[src/rtl/mac_4uns_acc_pkg.sv]
// Shared constants and state encoding for the 4-bit unsigned multiply-accumulate stage.
package mac_4uns_acc_pkg;

   localparam int OPW = 4;
   localparam int PRW = 8;

   typedef enum logic {
      ST_ACC  = 1'b0,
      ST_DONE = 1'b1
   } state_t;

endpackage

[src/rtl/mul_4x4_prod.sv]
// Purely combinational 4x4 unsigned multiplier with the full 8-bit product.
module mul_4x4_prod
   import mac_4uns_acc_pkg::*;
(
   input  logic [OPW-1:0] a,
   input  logic [OPW-1:0] b,
   output logic [PRW-1:0] prod
);

   assign prod = PRW'(a) * PRW'(b);

endmodule

[src/rtl/mac_4uns_acc.sv]
// Streams 4-bit operand pairs, sums CNT products per frame and hands one result
// per frame to the consumer with a valid/ready handshake.
module mac_4uns_acc
   import mac_4uns_acc_pkg::*;
#(
   parameter int CNT  = 4,
   parameter int ACCW = 16
) (
   input  logic            CLK,
   input  logic            RST,
   input  logic [OPW-1:0]  INA,
   input  logic [OPW-1:0]  INB,
   input  logic            IVLD,
   output logic            IRDY,
   output logic [ACCW-1:0] RES,
   output logic            OVF,
   output logic            OVLD,
   input  logic            ORDY
);

   localparam int CW = $clog2(CNT + 1);
   localparam logic [CW-1:0] LAST = CW'(CNT - 1);

   state_t          state;
   logic [ACCW-1:0] acc;
   logic [CW-1:0]   count;
   logic            ovf;
   logic [PRW-1:0]  prod;
   logic [ACCW:0]   sum;

   mul_4x4_prod u_mul (
      .a    (INA),
      .b    (INB),
      .prod (prod)
   );

   // One extra bit on the adder captures the carry-out that feeds the sticky overflow flag.
   assign sum = {1'b0, acc} + {{(ACCW + 1 - PRW){1'b0}}, prod};

   always_ff @(posedge CLK) begin
      if (RST) begin
         state <= ST_ACC;
         acc   <= '0;
         count <= '0;
         ovf   <= 1'b0;
      end else begin
         case (state)
            ST_ACC: begin
               if (IVLD) begin
                  acc <= sum[ACCW-1:0];
                  ovf <= ovf | sum[ACCW];
                  if (count == LAST) begin
                     count <= '0;
                     state <= ST_DONE;
                  end else begin
                     count <= count + 1'b1;
                  end
               end
            end
            ST_DONE: begin
               // Consuming the result reopens the input only from the next cycle on.
               if (ORDY) begin
                  state <= ST_ACC;
                  acc   <= '0;
                  ovf   <= 1'b0;
               end
            end
            default: state <= ST_ACC;
         endcase
      end
   end

   assign IRDY = (state == ST_ACC);
   assign OVLD = (state == ST_DONE);
   assign RES  = acc;
   assign OVF  = ovf;

endmodule

[config.mk]
export PLATFORM = asap7
export DESIGN_NAME = mac_4uns_acc
export DESIGN_NICKNAME = d
export VERILOG_FILES = /design/src/rtl/mac_4uns_acc_pkg.sv /design/src/rtl/mul_4x4_prod.sv /design/src/rtl/mac_4uns_acc.sv
export SDC_FILE = /design/constraint.sdc
export NUM_CORES = 1
export LEC_CHECK = 0
export BUFFER_PORTS_ARGS = -buffer_cell BUFx2_ASAP7_75t_R
export CORE_MARGIN = 2
export CORE_UTILIZATION = 50
export CORNER = TC
export DETAILED_ROUTE_END_ITERATION = 10
export HOLD_SLACK_MARGIN = 6.0
export PLACE_DENSITY_LB_ADDON = 0.3
export SLEW_MARGIN = 25
export SYNTH_ARGS = -nofsm -noshare
export SYNTH_HDL_FRONTEND = slang
export SYNTH_SLANG_ARGS = --single-unit
[constraint.sdc]
# times in ps, capacitances in fF
create_clock -name CLK -period 960 [get_ports CLK]
set_clock_uncertainty 10 [all_clocks]
set_input_delay 48 -clock CLK [delete_from_list [all_inputs] [get_ports CLK]]
set_output_delay 48 -clock CLK [all_outputs]
set_load 0.5 [all_outputs]
[asap7_excerpts/config.mk]
# Some lines of asap7/config.mk
# A value set with ?= is a default, which the design's own settings replace.
export DONT_USE_CELLS          = *x1p*_ASAP7* *xp*_ASAP7*
export DONT_USE_CELLS          += SDF* ICG*
export PLACE_DENSITY ?= 0.60
export MIN_ROUTING_LAYER       ?= M2
export MIN_CLK_ROUTING_LAYER   ?= M4
export MAX_ROUTING_LAYER       ?= M7
[asap7_excerpts/tech.lef]
# Some lines of asap7/lef/asap7_tech_1x_201209.lef
LAYER M1
  TYPE ROUTING ;
  DIRECTION VERTICAL ;
  PITCH 0.036 ;
  WIDTH 0.018 ;
END M1
LAYER M2
  TYPE ROUTING ;
  DIRECTION HORIZONTAL ;
  WIDTH 0.018 ;
  PITCH 0.045 0.036 ;
END M2
LAYER M3
  TYPE ROUTING ;
  DIRECTION VERTICAL ;
  PITCH 0.036 ;
  WIDTH 0.018 ;
END M3
LAYER M4
  TYPE ROUTING ;
  DIRECTION HORIZONTAL ;
  PITCH 0.048 ;
  WIDTH 0.024 ;
END M4
LAYER M5
  TYPE ROUTING ;
  DIRECTION VERTICAL ;
  PITCH 0.048 ;
  WIDTH 0.024 ;
END M5
LAYER M6
  TYPE ROUTING ;
  DIRECTION HORIZONTAL ;
  PITCH 0.064 ;
  WIDTH 0.032 ;
END M6
LAYER M7
  TYPE ROUTING ;
  DIRECTION VERTICAL ;
  PITCH 0.064 ;
  WIDTH 0.032 ;
  TYPE ROUTING ;
  DIRECTION VERTICAL ;
END M7
# Some lines of asap7/lef/asap7sc7p5t_28_R_1x_220121a.lef
SITE asap7sc7p5t
  CLASS CORE ;
  SIZE 0.054 BY 0.270 ;
END asap7sc7p5t
[asap7_excerpts/setRC.tcl]
# Some lines of asap7/setRC.tcl
# Resistance in kohm and capacitance in fF, per um of wire. Final timing uses extracted values instead.
set_layer_rc -layer M2 -resistance 4.62311E-02 -capacitance 1.84542E-01
set_layer_rc -layer M3 -resistance 3.63251E-02 -capacitance 1.53955E-01
set_layer_rc -layer M4 -resistance 2.03083E-02 -capacitance 1.89434E-01
set_layer_rc -layer M5 -resistance 1.93005E-02 -capacitance 1.71593E-01
set_layer_rc -layer M6 -resistance 1.18619E-02 -capacitance 1.76146E-01
set_layer_rc -layer M7 -resistance 1.25311E-02 -capacitance 1.47030E-01
set_wire_rc -signal -resistance 3.23151E-02 -capacitance 1.73323E-01
set_wire_rc -clock -resistance 5.13971E-02 -capacitance 1.44549E-01
[asap7_excerpts/cells.lib]
/* An excerpt, not the whole library; the values are those that the flow read. Cells: for some kinds
   of gate, the type with the most instances after synthesis of run 1. It also covers part of the
   worst setup path after synthesis of run 1. Some of that path's arcs have their delay table, with
   only the index points near the path's slews and loads. Where several tables fit an arc's edges,
   the slowest sets its delay; tables that set no delay on this path are left out. Further tables
   are examples, with their first few index points only. All files have the units and conditions of
   the first. Other cells, attributes and tables are omitted. */
/* asap7/lib/NLDM/asap7sc7p5t_AO_RVT_TT_nldm_211120.lib.gz */
library (asap7sc7p5t_AO_RVT_TT_nldm_211120) {
  delay_model : table_lookup;
  capacitive_load_unit (1,ff);
  leakage_power_unit : "1pW";
  time_unit : "1ps";
  voltage_unit : "1V";
  nom_temperature : 25;
  nom_voltage : 0.7;
  operating_conditions (PVT_0P7V_25C) {
    process : 1;
    temperature : 25;
    voltage : 0.7;
  }
  lu_table_template (delay_template_7x7_x1) {
    variable_1 : input_net_transition;
    variable_2 : total_output_net_capacitance;
  }
  cell (AOI221x1_ASAP7_75t_R) {
    area : 0.20412;
    pin (Y) {
      direction : output;
      function : "(!A1 * !B1 * !C) + (!A1 * !B2 * !C) + (!A2 * !B1 * !C) + (!A2 * !B2 * !C)";
      timing () {
        related_pin : "B2";
        timing_sense : negative_unate;
        timing_type : combinational;
        when : "(A1 * !A2 * B1 * !C)";
        cell_fall (delay_template_7x7_x1) {
          index_1 ("10, 20");
          index_2 ("1.44, 2.88");
          values ( \
            "18.4624, 26.8321", \
            "20.7544, 29.1513" \
          );
        }
      }
    }
    pin (A1) {
      direction : input;
      capacitance : 0.882277;
    }
    pin (A2) {
      direction : input;
      capacitance : 0.835462;
    }
    pin (B1) {
      direction : input;
      capacitance : 0.88196;
    }
    pin (B2) {
      direction : input;
      capacitance : 0.841105;
    }
    pin (C) {
      direction : input;
      capacitance : 0.869254;
    }
  }
}
/* asap7/lib/NLDM/asap7sc7p5t_INVBUF_RVT_TT_nldm_220122.lib.gz */
library (asap7sc7p5t_INVBUF_RVT_TT_nldm_211120) {
  lu_table_template (delay_template_7x7_x1) {
    variable_1 : input_net_transition;
    variable_2 : total_output_net_capacitance;
  }
  cell (INVx1_ASAP7_75t_R) {
    area : 0.04374;
    leakage_power () {
      value : 51.1588;
    }
    pin (Y) {
      direction : output;
      function : "!A";
      timing () {
        related_pin : "A";
        timing_sense : negative_unate;
        timing_type : combinational;
        cell_rise (delay_template_7x7_x1) {
          index_1 ("10, 20, 40");
          index_2 ("1.44, 2.88, 5.76");
          values ( \
            "11.6159, 17.3129, 28.738", \
            "15.2686, 21.1646, 32.4575", \
            "20.6986, 28.2361, 39.9619" \
          );
        }
      }
    }
    pin (A) {
      direction : input;
      capacitance : 0.619928;
    }
  }
}
/* asap7/lib/NLDM/asap7sc7p5t_OA_RVT_TT_nldm_211120.lib.gz */
library (asap7sc7p5t_OA_RVT_TT_nldm_211120) {
  lu_table_template (delay_template_7x7_x1) {
    variable_1 : input_net_transition;
    variable_2 : total_output_net_capacitance;
  }
  cell (OAI21x1_ASAP7_75t_R) {
    area : 0.11664;
    pin (Y) {
      direction : output;
      function : "(!A1 * !A2) + (!B)";
      timing () {
        related_pin : "A1";
        timing_sense : negative_unate;
        timing_type : combinational;
        cell_rise (delay_template_7x7_x1) {
          index_1 ("40, 80");
          index_2 ("5.76, 11.52");
          values ( \
            "41.7025, 63.7443", \
            "54.438, 77.4349" \
          );
        }
      }
    }
    pin (A1) {
      direction : input;
      capacitance : 1.1124;
    }
    pin (A2) {
      direction : input;
      capacitance : 0.952497;
    }
    pin (B) {
      direction : input;
      capacitance : 1.25069;
    }
  }
}
/* asap7/lib/NLDM/asap7sc7p5t_SEQ_RVT_TT_nldm_220123.lib */
library (asap7sc7p5t_SEQ_RVT_TT_nldm_220123) {
  power_lut_template (passive_power_template_7x1) {
    variable_1 : input_transition_time;
  }
  cell (DFFHQNx1_ASAP7_75t_R) {
    area : 0.2916;
    leakage_power () {
      value : 229.737;
    }
    pin (QN) {
      direction : output;
      function : "IQN";
    }
    pin (CLK) {
      direction : input;
      capacitance : 0.474736;
      internal_power () {
        when : "(!D * !QN)";
        fall_power (passive_power_template_7x1) {
          index_1 ("5, 10, 20");
          values ( \
            "0.573837, 0.570405, 0.564506" \
          );
        }
      }
    }
    pin (D) {
      direction : input;
      capacitance : 0.558822;
    }
    ff (IQN,IQNN) {
      clocked_on : "CLK";
      next_state : "!D";
    }
  }
}
/* asap7/lib/NLDM/asap7sc7p5t_SIMPLE_RVT_TT_nldm_211120.lib.gz */
library (asap7sc7p5t_SIMPLE_RVT_TT_nldm_211120) {
  lu_table_template (delay_template_7x7_x1) {
    variable_1 : input_net_transition;
    variable_2 : total_output_net_capacitance;
  }
  cell (AND2x2_ASAP7_75t_R) {
    area : 0.08748;
    leakage_power () {
      value : 149.786;
    }
    pin (Y) {
      direction : output;
      function : "(A * B)";
      timing () {
        related_pin : "A";
        timing_sense : positive_unate;
        timing_type : combinational;
        cell_fall (delay_template_7x7_x1) {
          index_1 ("5, 10");
          index_2 ("1.44, 2.88");
          values ( \
            "19.9919, 23.1239", \
            "21.725, 24.9537" \
          );
        }
      }
    }
    pin (A) {
      direction : input;
      capacitance : 0.483326;
    }
    pin (B) {
      direction : input;
      capacitance : 0.526322;
    }
  }
  cell (AND4x1_ASAP7_75t_R) {
    area : 0.10206;
    pin (Y) {
      direction : output;
      function : "(A * B * C * D)";
      timing () {
        related_pin : "C";
        timing_sense : positive_unate;
        timing_type : combinational;
        cell_rise (delay_template_7x7_x1) {
          index_1 ("40, 80, 160");
          index_2 ("0.72, 1.44");
          values ( \
            "35.315, 39.5005", \
            "40.4174, 44.717", \
            "48.2409, 52.7504" \
          );
        }
      }
    }
    pin (A) {
      direction : input;
      capacitance : 0.59462;
    }
    pin (B) {
      direction : input;
      capacitance : 0.552521;
    }
    pin (C) {
      direction : input;
      capacitance : 0.549304;
    }
    pin (D) {
      direction : input;
      capacitance : 0.567779;
    }
  }
  cell (FAx1_ASAP7_75t_R) {
    area : 0.20412;
    pin (CON) {
      direction : output;
      function : "(!A * !B) + (!A * !CI) + (!B * !CI)";
      timing () {
        related_pin : "B";
        timing_sense : negative_unate;
        timing_type : combinational;
        when : "(!A * CI)";
        cell_rise (delay_template_7x7_x1) {
          index_1 ("5, 10, 20, 40, 80");
          index_2 ("0.72, 1.44, 2.88, 5.76");
          values ( \
            "20.7294, 26.5292, 37.8687, 60.2859", \
            "22.0323, 27.8644, 39.2851, 61.7625", \
            "25.1712, 31.0582, 42.4856, 65.0766", \
            "31.3969, 37.3889, 48.8179, 71.462", \
            "40.8673, 48.7859, 62.1696, 84.9943" \
          );
        }
      }
    }
    pin (SN) {
      direction : output;
      function : "(A * B * !CI) + (A * !B * CI) + (!A * B * CI) + (!A * !B * !CI)";
    }
    pin (A) {
      direction : input;
      capacitance : 1.82696;
    }
    pin (B) {
      direction : input;
      capacitance : 1.99671;
    }
    pin (CI) {
      direction : input;
      capacitance : 1.49446;
    }
  }
  cell (NOR2x1_ASAP7_75t_R) {
    area : 0.08748;
    leakage_power () {
      value : 82.0628;
    }
    pin (Y) {
      direction : output;
      function : "(!A * !B)";
    }
    pin (A) {
      direction : input;
      capacitance : 1.00136;
    }
    pin (B) {
      direction : input;
      capacitance : 1.01718;
    }
  }
  cell (XNOR2x2_ASAP7_75t_R) {
    area : 0.16038;
    leakage_power () {
      value : 236.537;
    }
    pin (Y) {
      direction : output;
      function : "(A * B) + (!A * !B)";
      timing () {
        related_pin : "B";
        timing_sense : negative_unate;
        timing_type : combinational;
        when : "!A";
        cell_fall (delay_template_7x7_x1) {
          index_1 ("5, 10, 20");
          index_2 ("1.44, 2.88, 5.76");
          values ( \
            "34.1295, 37.7838, 43.7251", \
            "35.6131, 39.2336, 45.1802", \
            "38.2382, 41.883, 47.8217" \
          );
        }
      }
    }
    pin (A) {
      direction : input;
      capacitance : 0.972655;
    }
    pin (B) {
      direction : input;
      capacitance : 0.940348;
    }
  }
}
The excerpt's cells in the synthesized netlist of run 1
Instances and area: INVx1 (count 33, area of all instances 1.443 um^2); AND2x2 (count 30, area of all instances 2.624 um^2); DFFHQNx1 (count 21, area of all instances 6.124 um^2); XNOR2x2 (count 15, area of all instances 2.406 um^2); NOR2x1 (count 15, area of all instances 1.312 um^2); FAx1 (count 8, area of all instances 1.633 um^2); OAI21x1 (count 4, area of all instances 0.467 um^2); AND4x1 (count 4, area of all instances 0.408 um^2); AOI221x1 (count 1, area of all instances 0.204 um^2); types not in the excerpt (29) (count 105, area of all instances 12.378 um^2); total (count 236, area of all instances 29.000 um^2).

Worst setup path after synthesis of run 1, arc by arc
Ideal clock, no wire load.

Path kind: input to register. Input arrival: 48.0 ps.

Arcs: AND2x2 (arc A to Y, edges fall to fall, input slew 0.0 ps, fanout 2, output load 2.10 fF, cell delay 19.7 ps, output arrival 67.7 ps); XNOR2x2 (arc A to Y, edges fall to rise, input slew 12.1 ps, fanout 1, output load 0.94 fF, cell delay 29.7 ps, output arrival 97.3 ps); XNOR2x2 (arc B to Y, edges rise to fall, input slew 10.4 ps, fanout 1, output load 2.00 fF, cell delay 37.1 ps, output arrival 134.5 ps); FAx1 (arc B to CON, edges fall to rise, input slew 13.9 ps, fanout 1, output load 0.62 fF, cell delay 22.4 ps, output arrival 156.9 ps); FAx1 (arc CON to SN, edges rise to fall, input slew 32.8 ps, fanout 1, output load 0.62 fF, cell delay 16.1 ps, output arrival 173.0 ps); INVx1 (arc A to Y, edges fall to rise, input slew 24.1 ps, fanout 1, output load 1.49 fF, cell delay 16.6 ps, output arrival 189.6 ps); FAx1 (arc CI to SN, edges rise to fall, input slew 19.3 ps, fanout 2, output load 3.12 fF, cell delay 86.6 ps, output arrival 276.2 ps); FAx1 (arc B to CON, edges fall to rise, input slew 68.1 ps, fanout 2, output load 1.93 fF, cell delay 49.7 ps, output arrival 325.9 ps); MAJx2 (arc C to Y, edges rise to rise, input slew 62.9 ps, fanout 2, output load 1.40 fF, cell delay 34.7 ps, output arrival 360.6 ps); AOI221x1 (arc B2 to Y, edges rise to fall, input slew 13.2 ps, fanout 3, output load 2.65 fF, cell delay 26.2 ps, output arrival 386.8 ps); OAI21x1 (arc A1 to Y, edges fall to rise, input slew 46.9 ps, fanout 9, output load 6.87 fF, cell delay 48.2 ps, output arrival 435.0 ps); AND4x1 (arc C to Y, edges rise to rise, input slew 70.3 ps, fanout 1, output load 0.87 fF, cell delay 40.1 ps, output arrival 475.1 ps); OA31x2 (arc A2 to Y, edges rise to rise, input slew 17.0 ps, fanout 1, output load 0.56 fF, cell delay 27.1 ps, output arrival 502.2 ps).

Data arrival time: 502.2 ps. Data required time: 930.1 ps. Path slack: 427.9 ps.

==> qor.yml, run 1 <==
synthesis:
  ys_async_sr_fraction: 0
  synth_area_per_cell_um2: 0.1229
  ys_seq_area_frac: 0.2112
  yosysMostFrequentCell: "INVx1"
  yosys.area.top_type: "DFFHQNx1"
  syn-cell-area_um2: 29.00
  ys_ff_latch: 21
  synth_area_leaders: "DFFHQNx1 (21%), AND2x2 (9.0%), XNOR2x2 (8.3%), FAx1 (5.6%), INVx1 (5.0%)"
  synthFlopType: "DFFHQNx1"
  syn_nets: 256
  synth.top_cell.area_share: 0.2112
  ys_warn_count: 1
  synthTopCellsByCount: "INVx1 (33), AND2x2 (30), DFFHQNx1 (21), NOR2x1 (15), XNOR2x2 (15)"
  synth_cells: 236
  synth_cell_types: 38
final_layout:
  final_nets: 283
  area_growth_pct: 11.86
  fin_util: 0.5886
  stdcell_area_um2: 32.44
  multi_input_area_um2: 20.63
  antenna-diode-count: 0
  ff_latch_area_um2: 6.124
  drive_gt1_frac: 0.4351
  fill_cells: 305
global_routing:
  grt_usage: 0.04902
  use_m4: 0.01878
  m3_usage: 0.1057
  grt_util_m2: 0.1035
  grt_overflow: 0
  grt_pass1_wl_um: 913
  grt_max_degree: 15
  grt_pass1_vias: 1980
  busiest_layer: "M3"
power_and_ir_drop:
  comb_power_share: 0.511
  switchingPower_uw: 33.62
  clockPowerShare: 0.166
  p_leak_nw: 27.05
  worst_ir_drop_vdd_mv: 1.027
  power_switching_share: 0.3540
  pwr-share-seq: 0.323
  power_density_nw_per_um2: 2928
  internal-power_uw: 61.34
sta:
  final_hold_viol_count: 0
  fin_crit_sh: 0.5626
  finalSetupViolations: 0
  rsz0062_at_grt: "false"
  setup_ws_ps: 419.9
  tns_ps: 0
  relSlewSlack: 0.5054
  slew_violations: 0
  tightest_slew_ps: 158.3
  maxClockFrequency_ghz: 1.852
  fin_hold_ws_ps: 10.65
  min_period_ps: 540.1
clock_tree:
  htreeDepth: 1
  cts_tree: "done"
  clk_pin_slew_ps: 40
  clock_latency_ps: 49
  hold_buffers: 0
  cts_buffers: 3
  clock-root-buffer: "BUFx2"
  ctsLongestPathBuffers: 2
  clock-sinks: 21
  cts_setup_buffers: 0
  post_cts_resize_count: 0
critical_path:
  critPathTopFamily: "adder cells"
  path_cells: "BUFx2 -> AND2x2 -> XNOR2x2 -> XNOR2x2 -> FAx1 -> INVx1 -> FAx1 -> FAx1 -> MAJx2 -> AOI221x1 -> OAI21x1 -> AND4x1 -> OA31x2"
  worst_path_most_repeated_cell: "FAx1"
  startpoint_type: "input pin"
  r2r_setup_slack_ps: 518
  path_max_fanout: 9
  critPathArrivalTime_ps: 566
  end_kind: "flop"
  cpMaxStageDelayCell: "FAx1"
  path_class: "input pin to flop"
  crit_path_max_incr_delay_ps: 88
  cp.required_ps: 986
  crit_buf_inv: 2
detailed_routing:
  drt-pass1-iter-count: 3
  drc: 0
  ant_nets: 0
  wirelength_um: 532
  drtIter0Drc: 116
  wl_per_cell_um: 1.684
  via_count: 2075
  via_per_inst: 6.566
floorplanning:
  die_h_um: 11.62
  coreArea_um2: 55.11
  io_pins: 31
  die_x_um: 11.62
  die-area_um2: 134.9
  start_util: 0.5262
  std_cell_rows: 27
place:
  place_congestion: 0.5350
  post-place-ws_ps: 365.1
  port_buffers: 30
  place_area_um2: 32.02
  hpwl_um: 442
min_path:
  min_path_type: "input pin to flop"
job:
  cap_violations: 0
status:
  run_status: "finished, final reports clean"
==> power groups by stage <==
stage	registers, mW	clock network (mW)	logic, mW
after floorplan	0.0318	0	0.0426
after global placement	0.0319	0	0.0486
after detailed placement	0.0319	0	0.0489
after CTS	0.0307	0.0159	0.0491
after global routing	0.0307	0.0168	0.0512
final	0.0307	0.0158	0.0485
==> cell usage in the layout, fill, tap and decap left out, drive strengths merged, types with 3 or more instances in the layout <==
master and count:
AND2 30, AND3 8, AND4 6, AO21 10, AO221 4, AO32 9
AOI21 5, AOI211 3, BUF 34, DFFHQN 21, FA 8, INV 34
MAJ 4, NAND2 8, NAND3 3, NOR2 15, NOR3 3, OA21 8
OA211 4, OA31 4, OAI21 4, OR2 4, OR3 4, OR4 3
XNOR2 16, XOR2 4
==> worst register-to-register path: stages (launching register included) <==
cell	delay, ps
DFFHQNx1	55
INVx1	22
FAx1	93
FAx1	59
MAJx2	37
AOI221x1	28
OAI21x1	54
AND4x1	43
OA31x2	28
==> flip-flops by register name, summed over array words and instances, names as in the netlist <==
signal	count
OVF	1
OVLD	1
count	3
RES	16
==> per-stage QoR <==
| step | cells | total power, mW |
|---|---|---|
| after floorplan | 236 | 0.07440 |
| after global placement | 312 | 0.08052 |
| after detailed placement | 312 | 0.08081 |
| after CTS | 316 | 0.09570 |
| after global routing | 316 | 0.09875 |
| final | 316 | 0.09499 |
==> cell type report <==
class	instances	area share
multi-input cells	173	0.6360
flip-flops and latches	21	0.1888
repair buffers	30	0.06742
well taps	54	0.04854
inverters	34	0.04629
clock buffers	4	0.01303
==> path summary, 6_finish.rpt <==
check,from,to,cells after the start
setup / recovery,INA[2],RES[11],13
hold / removal,RST,count[1],2
setup reg to reg,RES[3],RES[11],8
hold reg to reg,count[2],count[2],1
==> kinds of logic (layout without fill, tap and decap cells) <==
kind of cell	after synthesis	count (layout)	synth area share
simple gates	84	84	0.2760
compound gates	57	57	0.2499
buf+inv	42	68	0.07743
flops	21	21	0.2112
xor+xnor	20	20	0.1111
fa+ha+maj	12	12	0.07441
==> routing by layer <==
layer  wire, µm  vias up  share of wire
M7            0        -              0
M6            0        0              0
M5           14        0          0.026
M4           42       20          0.079
M3          280       93           0.53
M2          195     1122           0.37
M1            -      840              -
(Power assumes the default switching activity.)
==> run 2: changes to the inputs <==
--- a/config.mk
+++ b/config.mk
@@ -5,6 +5,7 @@
 export SDC_FILE = /design/constraint.sdc
 export NUM_CORES = 1
 export LEC_CHECK = 0
+export ABC_AREA = 1
 export BUFFER_PORTS_ARGS = -buffer_cell BUFx2_ASAP7_75t_R
 export CORE_MARGIN = 2
 export CORE_UTILIZATION = 50
==> constraint.sdc (replaced) <==
# times in ps, capacitances in fF
create_clock -name CLK -period 565 [get_ports CLK]
set_clock_uncertainty 10 [all_clocks]
set_input_delay 28.25 -clock CLK [delete_from_list [all_inputs] [get_ports CLK]]
set_output_delay 28.25 -clock CLK [all_outputs]
set_load 0.5 [all_outputs]
==> qor.yml, run 2 <==
detailed_routing:
  via_count: 1959
  wl_per_cell_um: 1.475
  wirelength_um: 478
  drtIter0Drc: 40
  drt-pass1-iter-count: 2
  ant_nets: 0
  drc: 0
  via_per_inst: 6.046
critical_path:
  end_kind: "flop"
  critPathArrivalTime_ps: 549
  worst_path_most_repeated_cell: "FAx1"
  startpoint_type: "input pin"
  path_class: "input pin to flop"
  crit_path_max_incr_delay_ps: 109
  critPathTopFamily: "adder cells"
  crit_buf_inv: 3
  cpMaxStageDelayCell: "FAx1"
  path_cells: "BUFx2 -> AND2x2 -> AO21x1 -> OA21x2 -> XOR2x2 -> FAx1 -> INVx1 -> FAx1 -> FAx1 -> INVx1 -> OAI21x1 -> NAND3x1 -> NOR2x1 -> OAI21x1 -> NAND2x2 -> AND2x4 -> AOI21x1 -> NOR2x2"
  cp.required_ps: 589
  reg2reg_depth: 12
  path_max_fanout: 4
  critical_path_cell_count: 18
floorplanning:
  coreArea_um2: 51.18
  start_util: 0.5305
  io_pins: 31
  die-area_um2: 129.2
  die_x_um: 11.37
  die_h_um: 11.37
  std_cell_rows: 26
clock_tree:
  clock-sinks: 21
  cts_buffers: 3
  clock-root-buffer: "BUFx2"
  post_cts_resize_count: 0
  clock_latency_ps: 47
  htreeDepth: 1
  clk_pin_slew_ps: 36
  cts_tree: "done"
  ctsLongestPathBuffers: 2
job:
  cap_violations: 0
sta:
  fin_crit_sh: 0.9291
  maxClockFrequency_ghz: 1.905
  min_period_ps: 524.9
  finalSetupViolations: 0
  rsz0062_at_grt: "false"
  tightest_slew_ps: 134.4
  fin_hold_ws_ps: 12.97
  tns_ps: 0
  relSlewSlack: 0.5799
  slew_violations: 0
  final_hold_viol_count: 0
final_layout:
  drive_gt1_frac: 0.3419
  fin_util: 0.6103
  antenna-diode-count: 0
  final_cell_mix: "INVx1 (40), BUFx2 (38), NAND2x1 (28), DFFHQNx1 (21), NOR2x1 (19)"
  instances_no_fill: 324
  area_growth_pct: 15.04
  final_nets: 293
  largest_reg_flops: 16
  layout_commonest_cell: "INVx1"
synthesis:
  ys_ff_latch: 21
  synthFlopType: "DFFHQNx1"
  synth_area_per_cell_um2: 0.1150
  syn_nets: 256
  synth_cell_types: 31
  ys_seq_area_frac: 0.2256
  yosysMostFrequentCell: "INVx1"
  synth_area_leaders: "DFFHQNx1 (23%), NAND2x1 (9.0%), INVx1 (6.4%), AOI21x1 (6.4%), NOR2x1 (6.1%)"
  ys_warn_count: 1
  ys_async_sr_fraction: 0
  yosys.area.top_type: "DFFHQNx1"
  synth.top_cell.area_share: 0.2256
  syn-cell-area_um2: 27.15
  synthTopCellsByCount: "INVx1 (40), NAND2x1 (28), DFFHQNx1 (21), NOR2x1 (19), AND2x2 (17)"
  synth_cells: 236
min_path:
  whs_path_depth: 4
  min_path_type: "input pin to flop"
place:
  dp_cells: 316
  port_buffers: 30
  hpwl_um: 401.8
  place_congestion: 0.5426
status:
  run_status: "finished, final reports clean"
global_routing:
  grt_pass1_wl_um: 827
  grt_overflow: 0
  grt_usage: 0.04829
  grt_max_degree: 18
  grt_pass1_vias: 1921
power_and_ir_drop:
  power_uw: 139.8
  worst_ir_drop_vdd_mv: 1.239
  power_density_nw_per_um2: 4478
  p_leak_nw: 25.95
[run 2: cell count changes after synthesis, sizes merged, moves of 6 or more]
cell,before,now
NAND2,8,33
XNOR2,16,3
AND2,30,18
AOI21,5,15
AO32,9,1
INV,34,41
OAI21,4,11
NOR2,15,21
[run 2: cell type report]
class                      count  area [µm²]
multi-input combinational    171       18.92
timing repair buffer          35       2.566
tap                           52       1.516
fill                         329       19.95
sequential                    21       6.124
inverter                      41       1.808
clock buffer                   4      0.2916
[run 2: worst paths after layout]
path	endpoint	from	slack, ps
worst min register to register	OVF	OVF	44
worst min-delay path	RES[7]	RST	13
worst max-delay path	RES[11]	INB[2]	40
worst max register to register	RES[11]	RES[3]	125
[run 2: kinds of logic after synthesis]
| family | Yosys count | synth area share |
|---|---|---|
| buffers and inverters | 44 | 0.07734 |
| AO/OA/AOI/OAI | 55 | 0.2240 |
| adder cells (fa/ha/maj) | 9 | 0.06498 |
| flip-flops | 21 | 0.2256 |
| XOR/XNOR | 10 | 0.05908 |
| AND/OR/NAND/NOR | 97 | 0.3491 |
[run 2: timing repair]
item                      4_1_cts  5_1_grt
hold buffers                    4        0
setup buffers                   0        0
hold endpoints to repair        5        0
[run 2: metrics by stage]
step	instance area, µm²	setup WS, ps
5_1_grt	31.23	17.29
3_3_place_gp	30.65	-11.42
2_1_floorplan	27.15	42.63
4_1_cts	31.23	38.84
3_5_place_dp	30.65	-17.52
6_report	31.23	40.08
[run 2: power by group]
part           total, mW  leakage [nW]  internal, mW  switching [mW]
combinational     0.0684          21.0        0.0309          0.0375
sequential        0.0508          4.65        0.0491         0.00168
clock             0.0207         0.273       0.00725          0.0134
[run 2: layer usage]
metal	track usage	routed length, µm
M7	0	0
M3	0.1044	242
M6	0	0
M4	0.02093	31
M5	0.01304	26
M2	0.09442	177
[run 2: worst min-delay path, cell delays in order]
cell,delay [ps]
BUFx2,13
BUFx2,17
BUFx2,21
AOI21x1,9
==> run 3: changes to the inputs <==
--- a/config.mk
+++ b/config.mk
@@ -8,11 +8,11 @@
 export ABC_AREA = 1
 export BUFFER_PORTS_ARGS = -buffer_cell BUFx2_ASAP7_75t_R
 export CORE_MARGIN = 2
-export CORE_UTILIZATION = 50
+export CORE_UTILIZATION = 54
 export CORNER = TC
 export DETAILED_ROUTE_END_ITERATION = 10
 export HOLD_SLACK_MARGIN = 6.0
-export PLACE_DENSITY_LB_ADDON = 0.3
+export PLACE_DENSITY = 0.76
 export SLEW_MARGIN = 25
 export SYNTH_ARGS = -nofsm -noshare
 export SYNTH_HDL_FRONTEND = slang
==> qor.yml, run 3 (same netlist as run 2, synthesis figures left out) <==
sta:
  fin_crit_sh: 0.9242
  maxClockFrequency_ghz: 1.915
  tns_ps: 0
  final_hold_viol_count: 0
  setup_ws_ps: 42.85
  relSlewSlack: 0.5516
  min_period_ps: 522.2
  finalSetupViolations: 0
  tightest_slew_ps: 143.5
  rsz0062_at_grt: "false"
  slew_violations: 0
floorplanning:
  die_h_um: 11.09
  start_util: 0.5729
  die_x_um: 11.09
  coreArea_um2: 47.39
  die-area_um2: 123.0
  io_pins: 31
  std_cell_rows: 25
final_layout:
  fill_cells: 295
  layout_commonest_cell: "INVx1"
  stdcell_area_um2: 31.22
  drive_gt1_frac: 0.3395
  final_nets: 292
  ff_latch_area_um2: 6.124
  multi_input_area_um2: 18.92
  area_growth_pct: 14.98
  largest_reg_flops: 16
  final_cell_mix: "INVx1 (40), BUFx2 (37), NAND2x1 (28), DFFHQNx1 (21), NOR2x1 (19)"
  antenna-diode-count: 0
clock_tree:
  post_cts_resize_count: 0
  clk_pin_slew_ps: 40
  hold_buffers: 4
  cts_buffers: 3
  cts_setup_buffers: 0
  ctsLongestPathBuffers: 2
  clock_latency_ps: 49
  cts_tree: "done"
  htreeDepth: 1
  clock-sinks: 21
  clock-root-buffer: "BUFx2"
critical_path:
  r2r_setup_slack_ps: 126
  path_class: "input pin to flop"
  path_max_fanout: 4
  end_kind: "flop"
  critPathArrivalTime_ps: 548
  cp.required_ps: 591
  startpoint_type: "input pin"
place:
  place_area_um2: 30.50
  place_congestion: 0.5373
  hpwl_um: 404.2
  post-place-ws_ps: -15.48
  port_buffers: 30
detailed_routing:
  wl_per_cell_um: 1.511
  wirelength_um: 485
  via_per_inst: 5.966
  drt-pass1-iter-count: 3
  via_count: 1915
  wl_m4_um: 31
  m2Wirelength_um: 190
  drc: 0
  drtIter0Drc: 42
  routed-wl-m3_um: 244
  ant_nets: 0
job:
  cap_violations: 0
global_routing:
  grt_pass1_vias: 1858
  grt_max_degree: 18
  grt_pass1_wl_um: 819
  grt_usage: 0.05008
  grt_overflow: 0
power_and_ir_drop:
  p_leak_nw: 26.06
  worst_ir_drop_vdd_mv: 1.041
  power_density_nw_per_um2: 4718
status:
  run_status: "finished, final reports clean"
min_path:
  min_path_type: "input pin to flop"
run 3: cell count changes in the layout (fill, tap and decap cells not counted):
| cell | before | now |
|---|---|---|
| BUFx10 | 0 | 1 |
| BUFx2 | 38 | 37 |
| BUFx3 | 1 | 0 |
run 3: critical path, stage by stage:
cell and delay (ps):
BUFx2 23, AND2x2 25, AO21x1 21, OA21x2 20
XOR2x2 37, FAx1 39, INVx1 17, FAx1 108
FAx1 48, INVx1 28, OAI21x1 24, NAND3x1 18
NOR2x1 18, OAI21x1 19, NAND2x2 22, AND2x4 25
AOI21x1 13, NOR2x2 12
run 3: worst paths after layout:
kind,start,endpoint,depth (start not counted)
hold reg to reg,OVF,OVF,1
setup reg to reg,RES[3],RES[11],12
setup / recovery,INB[2],RES[11],18
hold / removal,RST,RES[7],4
run 3: routing by layer:
layer,part of all wire,up-vias,GRT usage
M1,-,803,-
M2,0.39,1033,0.1027
M3,0.50,57,0.1053
M4,0.064,22,0.02055
M5,0.039,0,0.01274
M6,0,0,0
M7,0,-,0
run 3: area by class of cell:
type / count / share of cell area
multi-input cells: 171 / 0.6063
clock buffers: 4 / 0.01355
inverters: 41 / 0.05792
repair buffers: 34 / 0.07940
flip-flops and latches: 21 / 0.1962
well taps: 50 / 0.04671
run 3: stage by stage:
stage | cells | utilization | hold WS (ps) | power (mW)
floorplan | 236 | - | 12.96 | 0.1114
global placement | 313 | 0.6437 | 38.40 | 0.1207
detailed placement | 313 | 0.6437 | 38.61 | 0.1214
CTS | 321 | 0.6588 | 8.843 | 0.1482
global route | 321 | 0.6588 | 8.423 | 0.1528
finish | 321 | 0.6588 | 10.21 | 0.1473
run 3: report_power, final:
group	total [mW]	switching (mW)	internal, mW
clock	0.0280	0.0151	0.0129
combinational	0.0685	0.0377	0.0307
sequential	0.0508	0.00175	0.0490
